File: src/rtl/seg7_scan_reader_pkg.sv
// Shared seven-segment encodings (gfedcba, active-high) and scan reader types.
// Used by both the BCD-to-segment driver and the segment-to-BCD reader.
package seg7_scan_reader_pkg;

    localparam logic [6:0] SEG_0 = 7'h3F;
    localparam logic [6:0] SEG_1 = 7'h06;
    localparam logic [6:0] SEG_2 = 7'h5B;
    localparam logic [6:0] SEG_3 = 7'h4F;
    localparam logic [6:0] SEG_4 = 7'h66;
    localparam logic [6:0] SEG_5 = 7'h6D;
    localparam logic [6:0] SEG_6 = 7'h7D;
    localparam logic [6:0] SEG_7 = 7'h07;
    localparam logic [6:0] SEG_8 = 7'h7F;
    localparam logic [6:0] SEG_9 = 7'h6F;
    localparam logic [6:0] SEG_F = 7'h71;
    localparam logic [6:0] SEG_BLANK = 7'h00;

    localparam logic [3:0] INVALID_BCD = 4'hF;

    typedef enum logic {
        COLLECT = 1'b0,
        PUBLISH = 1'b1
    } state_t;

    function automatic logic [6:0] bcd_to_seg(input logic [3:0] bcd);
        logic [6:0] s;
        s = SEG_F;
        case (bcd)
            4'd0: s = SEG_0;
            4'd1: s = SEG_1;
            4'd2: s = SEG_2;
            4'd3: s = SEG_3;
            4'd4: s = SEG_4;
            4'd5: s = SEG_5;
            4'd6: s = SEG_6;
            4'd7: s = SEG_7;
            4'd8: s = SEG_8;
            4'd9: s = SEG_9;
            default: s = SEG_F;
        endcase
        return s;
    endfunction

endpackage

File: src/rtl/seg7_to_bcd.sv
// Combinational reverse lookup: segment pattern to BCD digit plus error flag.
// Anything outside the ten decimal glyphs maps to INVALID_BCD with err set.
module seg7_to_bcd
    import seg7_scan_reader_pkg::*;
(
    input  logic [6:0] seg,
    output logic [3:0] bcd,
    output logic       err
);

    always_comb begin
        bcd = INVALID_BCD;
        err = 1'b0;
        case (seg)
            SEG_0: bcd = 4'd0;
            SEG_1: bcd = 4'd1;
            SEG_2: bcd = 4'd2;
            SEG_3: bcd = 4'd3;
            SEG_4: bcd = 4'd4;
            SEG_5: bcd = 4'd5;
            SEG_6: bcd = 4'd6;
            SEG_7: bcd = 4'd7;
            SEG_8: bcd = 4'd8;
            SEG_9: bcd = 4'd9;
            default: begin
                bcd = INVALID_BCD;
                err = 1'b1;
            end
        endcase
    end

endmodule

File: src/rtl/seg7_scan_reader.sv
// Receive side of a scanned 7-segment display: synchronise, qualify for
// stability, decode each strobed digit and publish complete frames.
module seg7_scan_reader
    import seg7_scan_reader_pkg::*;
#(
    parameter int NUM_DIGITS     = 2,
    parameter int STABLE_CYCLES  = 4,
    parameter int TIMEOUT_CYCLES = 1024
) (
    input  logic                    clk,
    input  logic                    rst_n,
    input  logic [6:0]              seg_in,
    input  logic [NUM_DIGITS-1:0]   digit_sel,
    output logic [4*NUM_DIGITS-1:0] digits_out,
    output logic [NUM_DIGITS-1:0]   digit_err,
    output logic                    frame_valid,
    output logic                    frame_timeout
);

    localparam int CW = $clog2(STABLE_CYCLES + 1);
    localparam int TW = $clog2(TIMEOUT_CYCLES + 1);
    localparam int SW = 7 + NUM_DIGITS;
    localparam logic [CW-1:0] STABLE_MAX = CW'(STABLE_CYCLES);
    localparam logic [TW-1:0] TO_LAST = TW'(TIMEOUT_CYCLES - 1);

    logic [6:0]            seg_m, seg_s;
    logic [NUM_DIGITS-1:0] sel_m, sel_s;
    logic [SW-1:0]         sample, prev;
    logic [CW-1:0]         cnt, cnt_nxt;
    logic                  armed, arm_eff, same, hit;
    logic                  sel_ok, accept;
    logic [3:0]            dec_bcd;
    logic                  dec_err;

    logic [NUM_DIGITS-1:0][3:0] shadow;
    logic [NUM_DIGITS-1:0]      shadow_err;
    logic [NUM_DIGITS-1:0]      seen, seen_nxt;
    logic [TW-1:0]              tcnt, tcnt_nxt;
    logic                       to_fire, pub;
    state_t                     state, state_nxt;

    always_ff @(posedge clk or negedge rst_n) begin
        if (!rst_n) begin
            seg_m <= '0;
            seg_s <= '0;
            sel_m <= '0;
            sel_s <= '0;
        end else begin
            seg_m <= seg_in;
            seg_s <= seg_m;
            sel_m <= digit_sel;
            sel_s <= sel_m;
        end
    end

    assign sample = {seg_s, sel_s};
    assign same   = (sample == prev);
    assign sel_ok = (sel_s != '0) && ((sel_s & (sel_s - 1'b1)) == '0);

    // A changed sample restarts the run and re-arms in the same cycle,
    // so STABLE_CYCLES==1 accepts on the very first differing sample.
    always_comb begin
        cnt_nxt = CW'(1);
        arm_eff = 1'b1;
        if (same) begin
            cnt_nxt = (cnt == STABLE_MAX) ? cnt : cnt + CW'(1);
            arm_eff = armed;
        end
    end

    assign hit    = arm_eff && (cnt_nxt == STABLE_MAX);
    assign accept = hit && sel_ok;

    always_ff @(posedge clk or negedge rst_n) begin
        if (!rst_n) begin
            prev  <= '0;
            cnt   <= '0;
            armed <= 1'b1;
        end else begin
            prev  <= sample;
            cnt   <= cnt_nxt;
            armed <= arm_eff && !hit;
        end
    end

    seg7_to_bcd u_dec (
        .seg (seg_s),
        .bcd (dec_bcd),
        .err (dec_err)
    );

    always_ff @(posedge clk or negedge rst_n) begin
        if (!rst_n) begin
            state <= COLLECT;
        end else begin
            state <= state_nxt;
        end
    end

    always_comb begin
        state_nxt = state;
        seen_nxt  = seen;
        tcnt_nxt  = tcnt;
        to_fire   = 1'b0;
        pub       = 1'b0;
        case (state)
            COLLECT: begin
                if (accept) begin
                    seen_nxt = seen | sel_s;
                    tcnt_nxt = '0;
                end else if (seen != '0) begin
                    if (tcnt == TO_LAST) begin
                        to_fire  = 1'b1;
                        seen_nxt = '0;
                        tcnt_nxt = '0;
                    end else begin
                        tcnt_nxt = tcnt + TW'(1);
                    end
                end
                if (&seen_nxt) begin
                    state_nxt = PUBLISH;
                end
            end
            PUBLISH: begin
                // Acceptance landing here seeds the next frame.
                pub       = 1'b1;
                seen_nxt  = accept ? sel_s : '0;
                tcnt_nxt  = '0;
                state_nxt = COLLECT;
            end
            default: state_nxt = COLLECT;
        endcase
    end

    always_ff @(posedge clk or negedge rst_n) begin
        if (!rst_n) begin
            shadow     <= '0;
            shadow_err <= '0;
            seen       <= '0;
            tcnt       <= '0;
        end else begin
            seen <= seen_nxt;
            tcnt <= tcnt_nxt;
            for (int i = 0; i < NUM_DIGITS; i++) begin
                if (accept && sel_s[i]) begin
                    shadow[i]     <= dec_bcd;
                    shadow_err[i] <= dec_err;
                end
            end
        end
    end

    always_ff @(posedge clk or negedge rst_n) begin
        if (!rst_n) begin
            digits_out    <= '0;
            digit_err     <= '0;
            frame_valid   <= 1'b0;
            frame_timeout <= 1'b0;
        end else begin
            frame_valid   <= pub;
            frame_timeout <= to_fire;
            if (pub) begin
                digits_out <= shadow;
                digit_err  <= shadow_err;
            end
        end
    end

endmodule

File: config.mk
export PLATFORM = ihp-sg13g2
export DESIGN_NAME = seg7_scan_reader
export DESIGN_NICKNAME = d
export VERILOG_FILES = /design/src/rtl/seg7_scan_reader_pkg.sv /design/src/rtl/seg7_to_bcd.sv /design/src/rtl/seg7_scan_reader.sv
export SDC_FILE = /design/constraint.sdc
export NUM_CORES = 1
export LEC_CHECK = 0
export BUFFER_PORTS_ARGS = -buffer_cell sg13g2_buf_2
export CAP_MARGIN = 20
export CORE_MARGIN = 20
export CORE_UTILIZATION = 41
export DETAILED_ROUTE_END_ITERATION = 12
export PLACE_DENSITY = 0.61
export SLEW_MARGIN = 15
export SYNTH_ARGS = -nofsm -noshare
export SYNTH_HDL_FRONTEND = slang
export SYNTH_HIERARCHICAL = 1
export SYNTH_SLANG_ARGS = --single-unit
File: constraint.sdc
create_clock -name clk -period 3.19 [get_ports clk]
set_input_delay 0.1595 -clock clk [delete_from_list [all_inputs] [get_ports clk]]
set_output_delay 0.1595 -clock clk [all_outputs]
set_load 0.02 [all_outputs]
==> results of run 1 <==
[critical path: cells and delay by family (launching register included)]
kind,cells,cell delay (ns)
xor+xnor,1,0.14
simple gates,3,0.88
mux,1,0.25
flops,1,0.24
[power breakdown]
group / switching (mW) / internal, mW / total (mW)
Clock: 0.230 / 0.389 / 0.619
Combinational: 0.0216 / 0.0205 / 0.0421
Sequential: 0.00824 / 1.14 / 1.15
Total: 0.260 / 1.55 / 1.81
[layout make-up]
cell class	instances	area [um^2]	share of cell area, %
Inverter	10	54.4	0.940
Timing Repair Buffer	44	441	7.61
Clock buffer	17	392	6.77
Clock inverter	13	70.8	1.22
Sequential cell	67	3280	56.7
Multi-Input combinational cell	131	1550	26.8
[cells by family (layout without fill, tap and decap cells)]
family | Yosys count | after routing
mux | 21 | 21
flops | 67 | 67
compound gates | 21 | 21
xor+xnor | 20 | 20
simple gates | 69 | 69
buf+inv | 13 | 84
[synthesized netlist by cell type, drive strengths merged]
library cell and instances:
o21ai 9, nand3 6, and2 3, dfrbpq 67
or2 2, nor3 6, nand2 7, buf 3
nand2b 8, nor4 6, nand3b 3, a22oi 1
nor2b 2, mux2 21, xnor2 5, a21oi 5
xor2 15, inv 10, a21o 3, and3 1
nand4 5, a221oi 3, nor2 20
[flip-flops by register name, indices dropped and copies added, names as in the netlist]
signal	cells
armed	1
cnt	3
digit_err	2
digits_out	8
frame_timeout	1
frame_valid	1
prev	9
seen	2
seg_m	7
seg_s	7
sel_m	2
sel_s	2
shadow	8
shadow_err	2
state	1
tcnt	11
[layer usage]
layer   vias to the layer above  global-route usage, %  share of wire [%]
Metal3                        6                   6.97                 47
Metal1                      911                      -                  -
Metal4                        0                      0               0.24
Metal2                      727                   9.92                 53
Metal5                        -                      0                  0
[worst min-delay path by stage]
stage	startpoint	to	depth (start not counted)
finish	rst_n	tcnt[4]	1
detailed placement	seg_m[1]	seg_s[1]	0
global route	rst_n	tcnt[4]	1
floorplan	seg_m[0]	seg_s[0]	0
CTS	rst_n	frame_valid	1
global placement	sel_m[1]	sel_s[1]	0
[per-stage QoR]
step | area (um^2) | setup slack, ns
after CTS | 5790 | 1.54
after global placement | 5180 | 1.60
after floorplan | 4910 | 1.80
final | 5790 | 1.56
after global routing | 5790 | 1.41
after detailed placement | 5180 | 1.56
==> impl_metrics.toml, run 1 <==
[synthesis]
synth_xor_area_share_pct = 5.91
synth_nets = 222
synthTopCellsByArea = "dfrbpq_1 (67%), mux2_1 (7.4%), xor2_1 (4.4%)"
yosys.area_share.simple_pct = 13.4
synth_area_um2 = 4910
synthMuxAreaShare_pct = 7.80
synth_comb_area_leader = "simple AND/OR/NAND/NOR gates"
ys_ff_latch = 67
syn_avg_cell_area_um2 = 23.3
synth.yosys.seq_area_share_pct = 66.9
synth.distinct_cells = 27
netlist_instances = 211
synth_top_area_share_pct = 66.9
synth_compound_area_share_pct = 4.47
yosys.area.top_type = "dfrbpq_1"
ys_warn_count = 4

[floorplanning]
start_util_pct = 42.6
die_w_um = 149
fp.coreArea_um2 = 11500
rows = 28
taps = 0
num_io_pins = 23
die-area_um2 = 22300
die_y_um = 149

[global_routing]
antenna_found_initial = 0
grtUsageTotal_pct = 4.14
grt_pass1_wl_mm = 10.2
globalRouteOverflowTotal = 0
grt_pass1_vias = 1759
grt_max_degree = 17

[clock_tree]
ctsHoldBuffers = 9
cts_sinks = 67
cts_tree = "done"
clkLatencyLatePin_ns = 0.32
cts_buffers = 17
cts.htree.levels = 4
clk_pin_slew_ns = 0.03
cts_resized = 0
cts_setup_buffers = 0
root_buffer = "buf_4"
max-clock-path-buffers = 2

[power]
design_power_total_mw = 1.81
power.leakage_nw = 396
power_density_nw_per_um2 = 312
peakVddDrop_mv = 1.91

[layout]
synthToLayoutAreaGrowth_pct = 18.0
layout.cells.most_common_list = "dfrbpq_1 (67), inv_1 (23), buf_2 (22)"
fillers = 632
drive_above_1_share_pct = 16.3
mostFrequentLayoutCell = "dfrbpq_1"
num_antenna_cells = 0
fin_util_pct = 50.2
nets = 282
final_cells = 282

[setup_path]
cp_slowest_cell = "nor4_2"
critPathRequiredTime_ns = 3.40
endpoint = "shadow_err[0]"
critPathKind = "reg -> reg"
worst-path-max-fanout = 8
critPathMaxStageDelay_ns = 0.41
reg2reg_from = "seg_s[1]"
r2r_slack_ns = 1.56
critPathArrivalTime_ns = 1.83
crit_path_start_kind = "flip-flop"
worstRegToRegCells = 5
critical_path.endpoint_type = "flip-flop"
crit_path_frequent_cell = "nor4_2"
r2r-end = "shadow_err[0]"
crit_start = "seg_s[1]"
crit_chain = "xor2_1 > nor4_2 > nand3_1 > nor4_2 > mux2_1"

[worst_hold_path]
hold_class = "in -> async"

[sta]
tightestPinTransition_ns = 0.512
fmax_mhz = 615
holdWs_ns = 0.0507
fanout_violations = 1
finalCritPeriodShare_pct = 51.0
max_slew_margin_pct = 79.6
rsz0062_at_grt = "false"
hold_viol_final = 0
skew_ns = 0.00168
fin_setup_tns_ns = 0
final-setup-viol-count = 0
min_period_ns = 1.63
drv_slew = 0

[outcome]
status = "finished, violations left"
violations = "fanout limit"

[drt]
drtIter0Drc = 32
wl_metal3_mm = 2.96
wl_metal4_um = 15
ant_nets = 0
viasPerCell = 5.83
postRouteWirelength_mm = 6.29
firstDrtPassIters = 4
metal2_length_mm = 3.31
wire_per_inst_um = 22.3
num_vias = 1644
route.detailed.drc = 0

[placed_design]
gp_congestion = 0.484
post-dp-hpwl_mm = 4.42
port_buffers = 22
dp.cells = 243

[run]
drv_cap = 0
Power figures use the tool's default switching activity.
==> run 2: changes to the inputs <==
==> constraint.sdc (replaced) <==
create_clock -name clk -period 1.5 [get_ports clk]
set_input_delay 0.075 -clock clk [delete_from_list [all_inputs] [get_ports clk]]
set_output_delay 0.075 -clock clk [all_outputs]
set_load 0.02 [all_outputs]
==> run 2 against run 1 <==
  * Hold slack better by 0.14 ns
  * Total power is 110% higher
  * The run still ends with fanout limit unresolved
  * Register-to-register slack lost 1.4 ns
  * Highest routed layer unchanged
==> impl_metrics.toml, run 2 (synthesis gave the netlist of run 1 again) <==
[outcome]
status = "finished, violations left"
violations = "fanout limit"

[global_routing]
grt_pass1_vias = 1784
antenna_found_initial = 0
grt_max_degree = 17
grt_pass1_wl_mm = 10.5
globalRouteOverflowTotal = 0
grtUsageTotal_pct = 4.29

[layout]
seqCellArea_um2 = 3280
synthToLayoutAreaGrowth_pct = 19.4
largest_register = "tcnt"
drive_above_1_share_pct = 16.6
multi_input_area_um2 = 1550
reg_top3 = "tcnt: 11 flops, prev: 9 flops"
fillers = 636
num_antenna_cells = 0
largest_reg_flops = 11
layout.cells.most_common_list = "dfrbpq_1 (67), inv_1 (23), buf_2 (23)"
nets = 289
mostFrequentLayoutCell = "dfrbpq_1"
final_cell_area_um2 = 5860

[drt]
postRouteWirelength_mm = 6.40
viasPerCell = 5.73
wl_metal4_um = 76
wire_per_inst_um = 22.1
route.detailed.drc = 0
firstDrtPassIters = 4
num_vias = 1657
metal2_length_mm = 3.39
drtIter0Drc = 64
ant_nets = 0
wl_metal3_mm = 2.94
route.top_layer_used = "Metal4"

[clock_tree]
ctsHoldBuffers = 10
cts_setup_buffers = 0
max-clock-path-buffers = 2
clkLatencyLatePin_ns = 0.33
cts_resized = 0
clk_pin_slew_ns = 0.03
root_buffer = "buf_4"
cts.htree.levels = 4
cts_sinks = 67
cts_tree = "done"
cts_buffers = 17

[setup_path]
path_delay_family = "simple AND/OR/NAND/NOR gates"
critical_path.endpoint_type = "flip-flop"
crit_path_frequent_cell = "nor4_2"
cp.buffers_inverters = 1
critPathMaxStageDelay_ns = 0.24
worst-path-max-fanout = 8
crit_path_start_kind = "flip-flop"
critPathRequiredTime_ns = 1.71
critPathArrivalTime_ns = 1.53
crit_chain = "xor2_1 > nor4_2 > nand3_1 > nor4_2 > buf_2 > mux2_1"
cp_slowest_cell = "dfrbpq_1"
critPathKind = "reg -> reg"

[floorplanning]
start_util_pct = 42.6
die-area_um2 = 22300
num_io_pins = 23
taps = 0
rows = 28
die_w_um = 149
die_y_um = 149
fp.coreArea_um2 = 11500

[sta]
tightestPinTransition_ns = 0.312
final-setup-viol-count = 0
rsz0062_at_grt = "false"
skew_ns = 0.00501
fanout_violations = 1
max_slew_margin_pct = 87.5
fin_setup_tns_ns = 0
drv_slew = 0
min_period_ns = 1.32
hold_viol_final = 0
finalCritPeriodShare_pct = 88.2
fmax_mhz = 756

[placed_design]
placed_area_um2 = 5230
post-dp-hpwl_mm = 4.52
gp_congestion = 0.482
port_buffers = 22

[power]
power_density_nw_per_um2 = 659
power.leakage_nw = 390
design_power_total_mw = 3.86
peakVddDrop_mv = 5.96

[worst_hold_path]
hold_class = "reg -> reg"

[run]
drv_cap = 0
==> run 2: cell types whose count changed in the layout (fill, tap and decap cells not counted) <==
cell           before  now
dlygate4sd3_1       9   10
buf_4               1    2
buf_2              22   23
buf_1              13   17
==> run 2: where the power goes <==
part | internal (mW) | switching [mW]
sequential | 2.42 | 0.0160
combinational | 0.0461 | 0.0482
clock | 0.828 | 0.501
==> run 2: worst reg2reg max path, stage delays in order, from the launching register on <==
cell and delay, ns:
dfrbpq_1 0.24, xor2_1 0.14, nor4_2 0.16, nand3_1 0.19, nor4_2 0.15, buf_2 0.16
mux2_1 0.18
==> run 2: worst paths after layout <==
| path | start | to | slack [ns] | cells past startpoint |
|---|---|---|---|---|
| hold reg to reg | sel_m[0] | sel_s[0] | 0.19 | 0 |
| setup reg to reg | seg_s[5] | shadow_err[0] | 0.18 | 6 |
| setup / recovery | seg_s[5] | shadow_err[0] | 0.18 | 6 |
| max in group asynchronous | rst_n | digits_out[5] | 0.66 | 4 |
| hold / removal | sel_m[0] | sel_s[0] | 0.19 | 0 |
| min in group asynchronous | rst_n | tcnt[1] | 0.37 | 2 |
==> run 2: routing by layer <==
layer,GRT usage [%],up-vias
Metal1,-,928
Metal2,10.3,711
Metal3,7.16,18
Metal4,0,0
Metal5,0,-
==> run 2: through the flow <==
step / utilization, % / worst slack (ns) / hold WS, ns / instances
finish: 50.8 / 0.178 / 0.192 / 289
global route: 50.8 / 0.0549 / 0.180 / 289
CTS: 50.8 / 0.151 / 0.183 / 289
detailed placement: 45.4 / 0.178 / 0.166 / 249
global placement: 45.4 / 0.217 / 0.166 / 249
floorplan: - / 0.114 / 0.107 / 211
==> run 2: area by class of cell <==
cell class / count / area share (%)
repair buffers: 51 / 8.70
inverters: 10 / 0.929
multi-input cells: 131 / 26.5
clock buffers: 17 / 6.69
clock inverters: 13 / 1.21
flip-flops and latches: 67 / 56.0
==> run 3: changes to the inputs <==
--- a/config.mk
+++ b/config.mk
@@ -7,7 +7,6 @@
 export LEC_CHECK = 0
 export BUFFER_PORTS_ARGS = -buffer_cell sg13g2_buf_2
 export CAP_MARGIN = 20
-export CORE_MARGIN = 20
 export CORE_UTILIZATION = 41
 export DETAILED_ROUTE_END_ITERATION = 12
 export PLACE_DENSITY = 0.61
==> run 3 against run 2 <==
  * The flow still finishes with violations (fanout limit)
  * Count of clock-buffer cells in the layout unchanged
  * Die area is 6.6% lower
  * Critical path type unchanged
  * Wire length up 0.17%
  * Maximum frequency down 0.11%
==> impl_metrics.toml, run 3 (synthesis gave the netlist of run 1 again) <==
[outcome]
status = "finished, violations left"
violations = "fanout limit"

[drt]
num_vias = 1703
route.detailed.drc = 0
postRouteWirelength_mm = 6.41
firstDrtPassIters = 4
ant_nets = 0
viasPerCell = 5.87
wire_per_inst_um = 22.1
drtIter0Drc = 62

[placed_design]
post-dp-hpwl_mm = 4.45
dp.cells = 250
placed_area_um2 = 5240
gp_congestion = 0.464
port_buffers = 22
dpl_worst_slack_ns = 0.170

[layout]
drive_above_1_share_pct = 16.9
reg_top3 = "tcnt: 11 flops, prev: 9 flops"
mostFrequentLayoutCell = "dfrbpq_1"
num_antenna_cells = 0
synthToLayoutAreaGrowth_pct = 19.4
nets = 290
fin_util_pct = 50.8
largest_reg_flops = 11
final_cells = 290
layout.cells.most_common_list = "dfrbpq_1 (67), buf_2 (25), inv_1 (23)"
final_cell_area_um2 = 5860
largest_register = "tcnt"
fillers = 646

[power]
peakVddDrop_mv = 7.21
p_int_mw = 3.30
power_frac_comb_pct = 2.4
power.leakage_nw = 388
seqPwrFrac_pct = 63.0
netSwitchingPower_mw = 0.571
power_switching_share_pct = 14.8
design_power_total_mw = 3.87
p_clk_share_pct = 34.5
power_density_nw_per_um2 = 660

[setup_path]
worst-path-max-fanout = 8
cp_slowest_cell = "dfrbpq_1"
path_delay_family = "simple AND/OR/NAND/NOR gates"
r2r_slack_ns = 0.18
critPathRequiredTime_ns = 1.71
r2r-end = "shadow[2]"
crit_path_start_kind = "flip-flop"
cp.buffers_inverters = 1
crit_chain = "xor2_1 > nor4_2 > nand3_1 > nor4_2 > buf_2 > mux2_1"
reg2reg_from = "seg_s[4]"
worstRegToRegCells = 6
critPathKind = "reg -> reg"
critPathArrivalTime_ns = 1.53
crit_path_frequent_cell = "nor4_2"
critPathMaxStageDelay_ns = 0.23
critical_path.endpoint_type = "flip-flop"

[worst_hold_path]
min_delay_worst_endpoint = "seg_s[2]"
hold_class = "reg -> reg"
min_from = "seg_m[2]"
whs_path_depth = 0

[clock_tree]
cts.htree.levels = 4
cts_tree = "done"
clk_pin_slew_ns = 0.03
cts_setup_buffers = 0
max-clock-path-buffers = 2
cts_sinks = 67
cts_buffers = 17
clkLatencyLatePin_ns = 0.33
root_buffer = "buf_4"

[sta]
hold_viol_final = 0
rsz0062_at_grt = "false"
fin_setup_tns_ns = 0
fmax_mhz = 755
skew_ns = 0.00822
min_period_ns = 1.32
finalCritPeriodShare_pct = 88.3
tightestPinTransition_ns = 0.293
max_slew_margin_pct = 88.3
drv_slew = 0
fin_ws_ns = 0.176
final-setup-viol-count = 0
holdWs_ns = 0.192
fanout_violations = 1

[floorplanning]
taps = 0
die_y_um = 144
rows = 28
start_util_pct = 42.6
die_w_um = 144
num_io_pins = 23
fp.coreArea_um2 = 11500
die-area_um2 = 20900

[global_routing]
grt_pass1_wl_mm = 10.9
grt_pass1_vias = 1843
globalRouteOverflowTotal = 0
antenna_found_initial = 0
grtUsageTotal_pct = 4.66
grt_max_degree = 17

[run]
drv_cap = 0
run 3: cell type report:
type / count / area (um^2) / share of cell area (%)
Timing Repair Buffer: 52 / 513 / 8.76
Multi-Input combinational cell: 131 / 1550 / 26.5
Clock inverter: 13 / 70.8 / 1.21
Clock buffer: 17 / 392 / 6.68
Sequential cell: 67 / 3280 / 56.0
Inverter: 10 / 54.4 / 0.928
run 3: power groups by stage:
stage | Sequential, mW | Combinational, mW | Clock, mW
floorplan | 2.46 | 0.0353 | 0
global placement | 2.46 | 0.0792 | 0
detailed placement | 2.46 | 0.0796 | 0
CTS | 2.44 | 0.0955 | 1.37
global route | 2.44 | 0.105 | 1.46
finish | 2.44 | 0.0944 | 1.34
run 3: timing repair:
action                                 CTS  global route
hold buffers                            10             0
resized for setup                        0             0
endpoints found under the hold margin   14             0
run 3: worst max path at each step:
stage / start / end / depth (start not counted) / slack [ns]
floorplan: seg_s[1] / shadow[2] / 5 / 0.11
global placement: seg_s[4] / tcnt[5] / 7 / 0.21
detailed placement: seg_s[4] / tcnt[8] / 7 / 0.17
CTS: seg_s[4] / shadow[2] / 6 / 0.17
global route: seg_s[0] / tcnt[10] / 7 / 0.04
finish: seg_s[4] / shadow[2] / 6 / 0.18
run 3: per-layer routing:
layer / GRT usage (%) / routed length, um / vias up
Metal5: 0 / 0 / -
Metal4: 0 / 53 / 0
Metal2: 11.6 / 3400 / 755
Metal3: 7.54 / 2950 / 21
Metal1: - / - / 927
run 3: worst reg2reg max path: stages (launching register included):
cell      delay (ns)
dfrbpq_1        0.23
xor2_1          0.13
nor4_2          0.18
nand3_1         0.18
nor4_2          0.14
buf_2           0.16
mux2_1          0.18
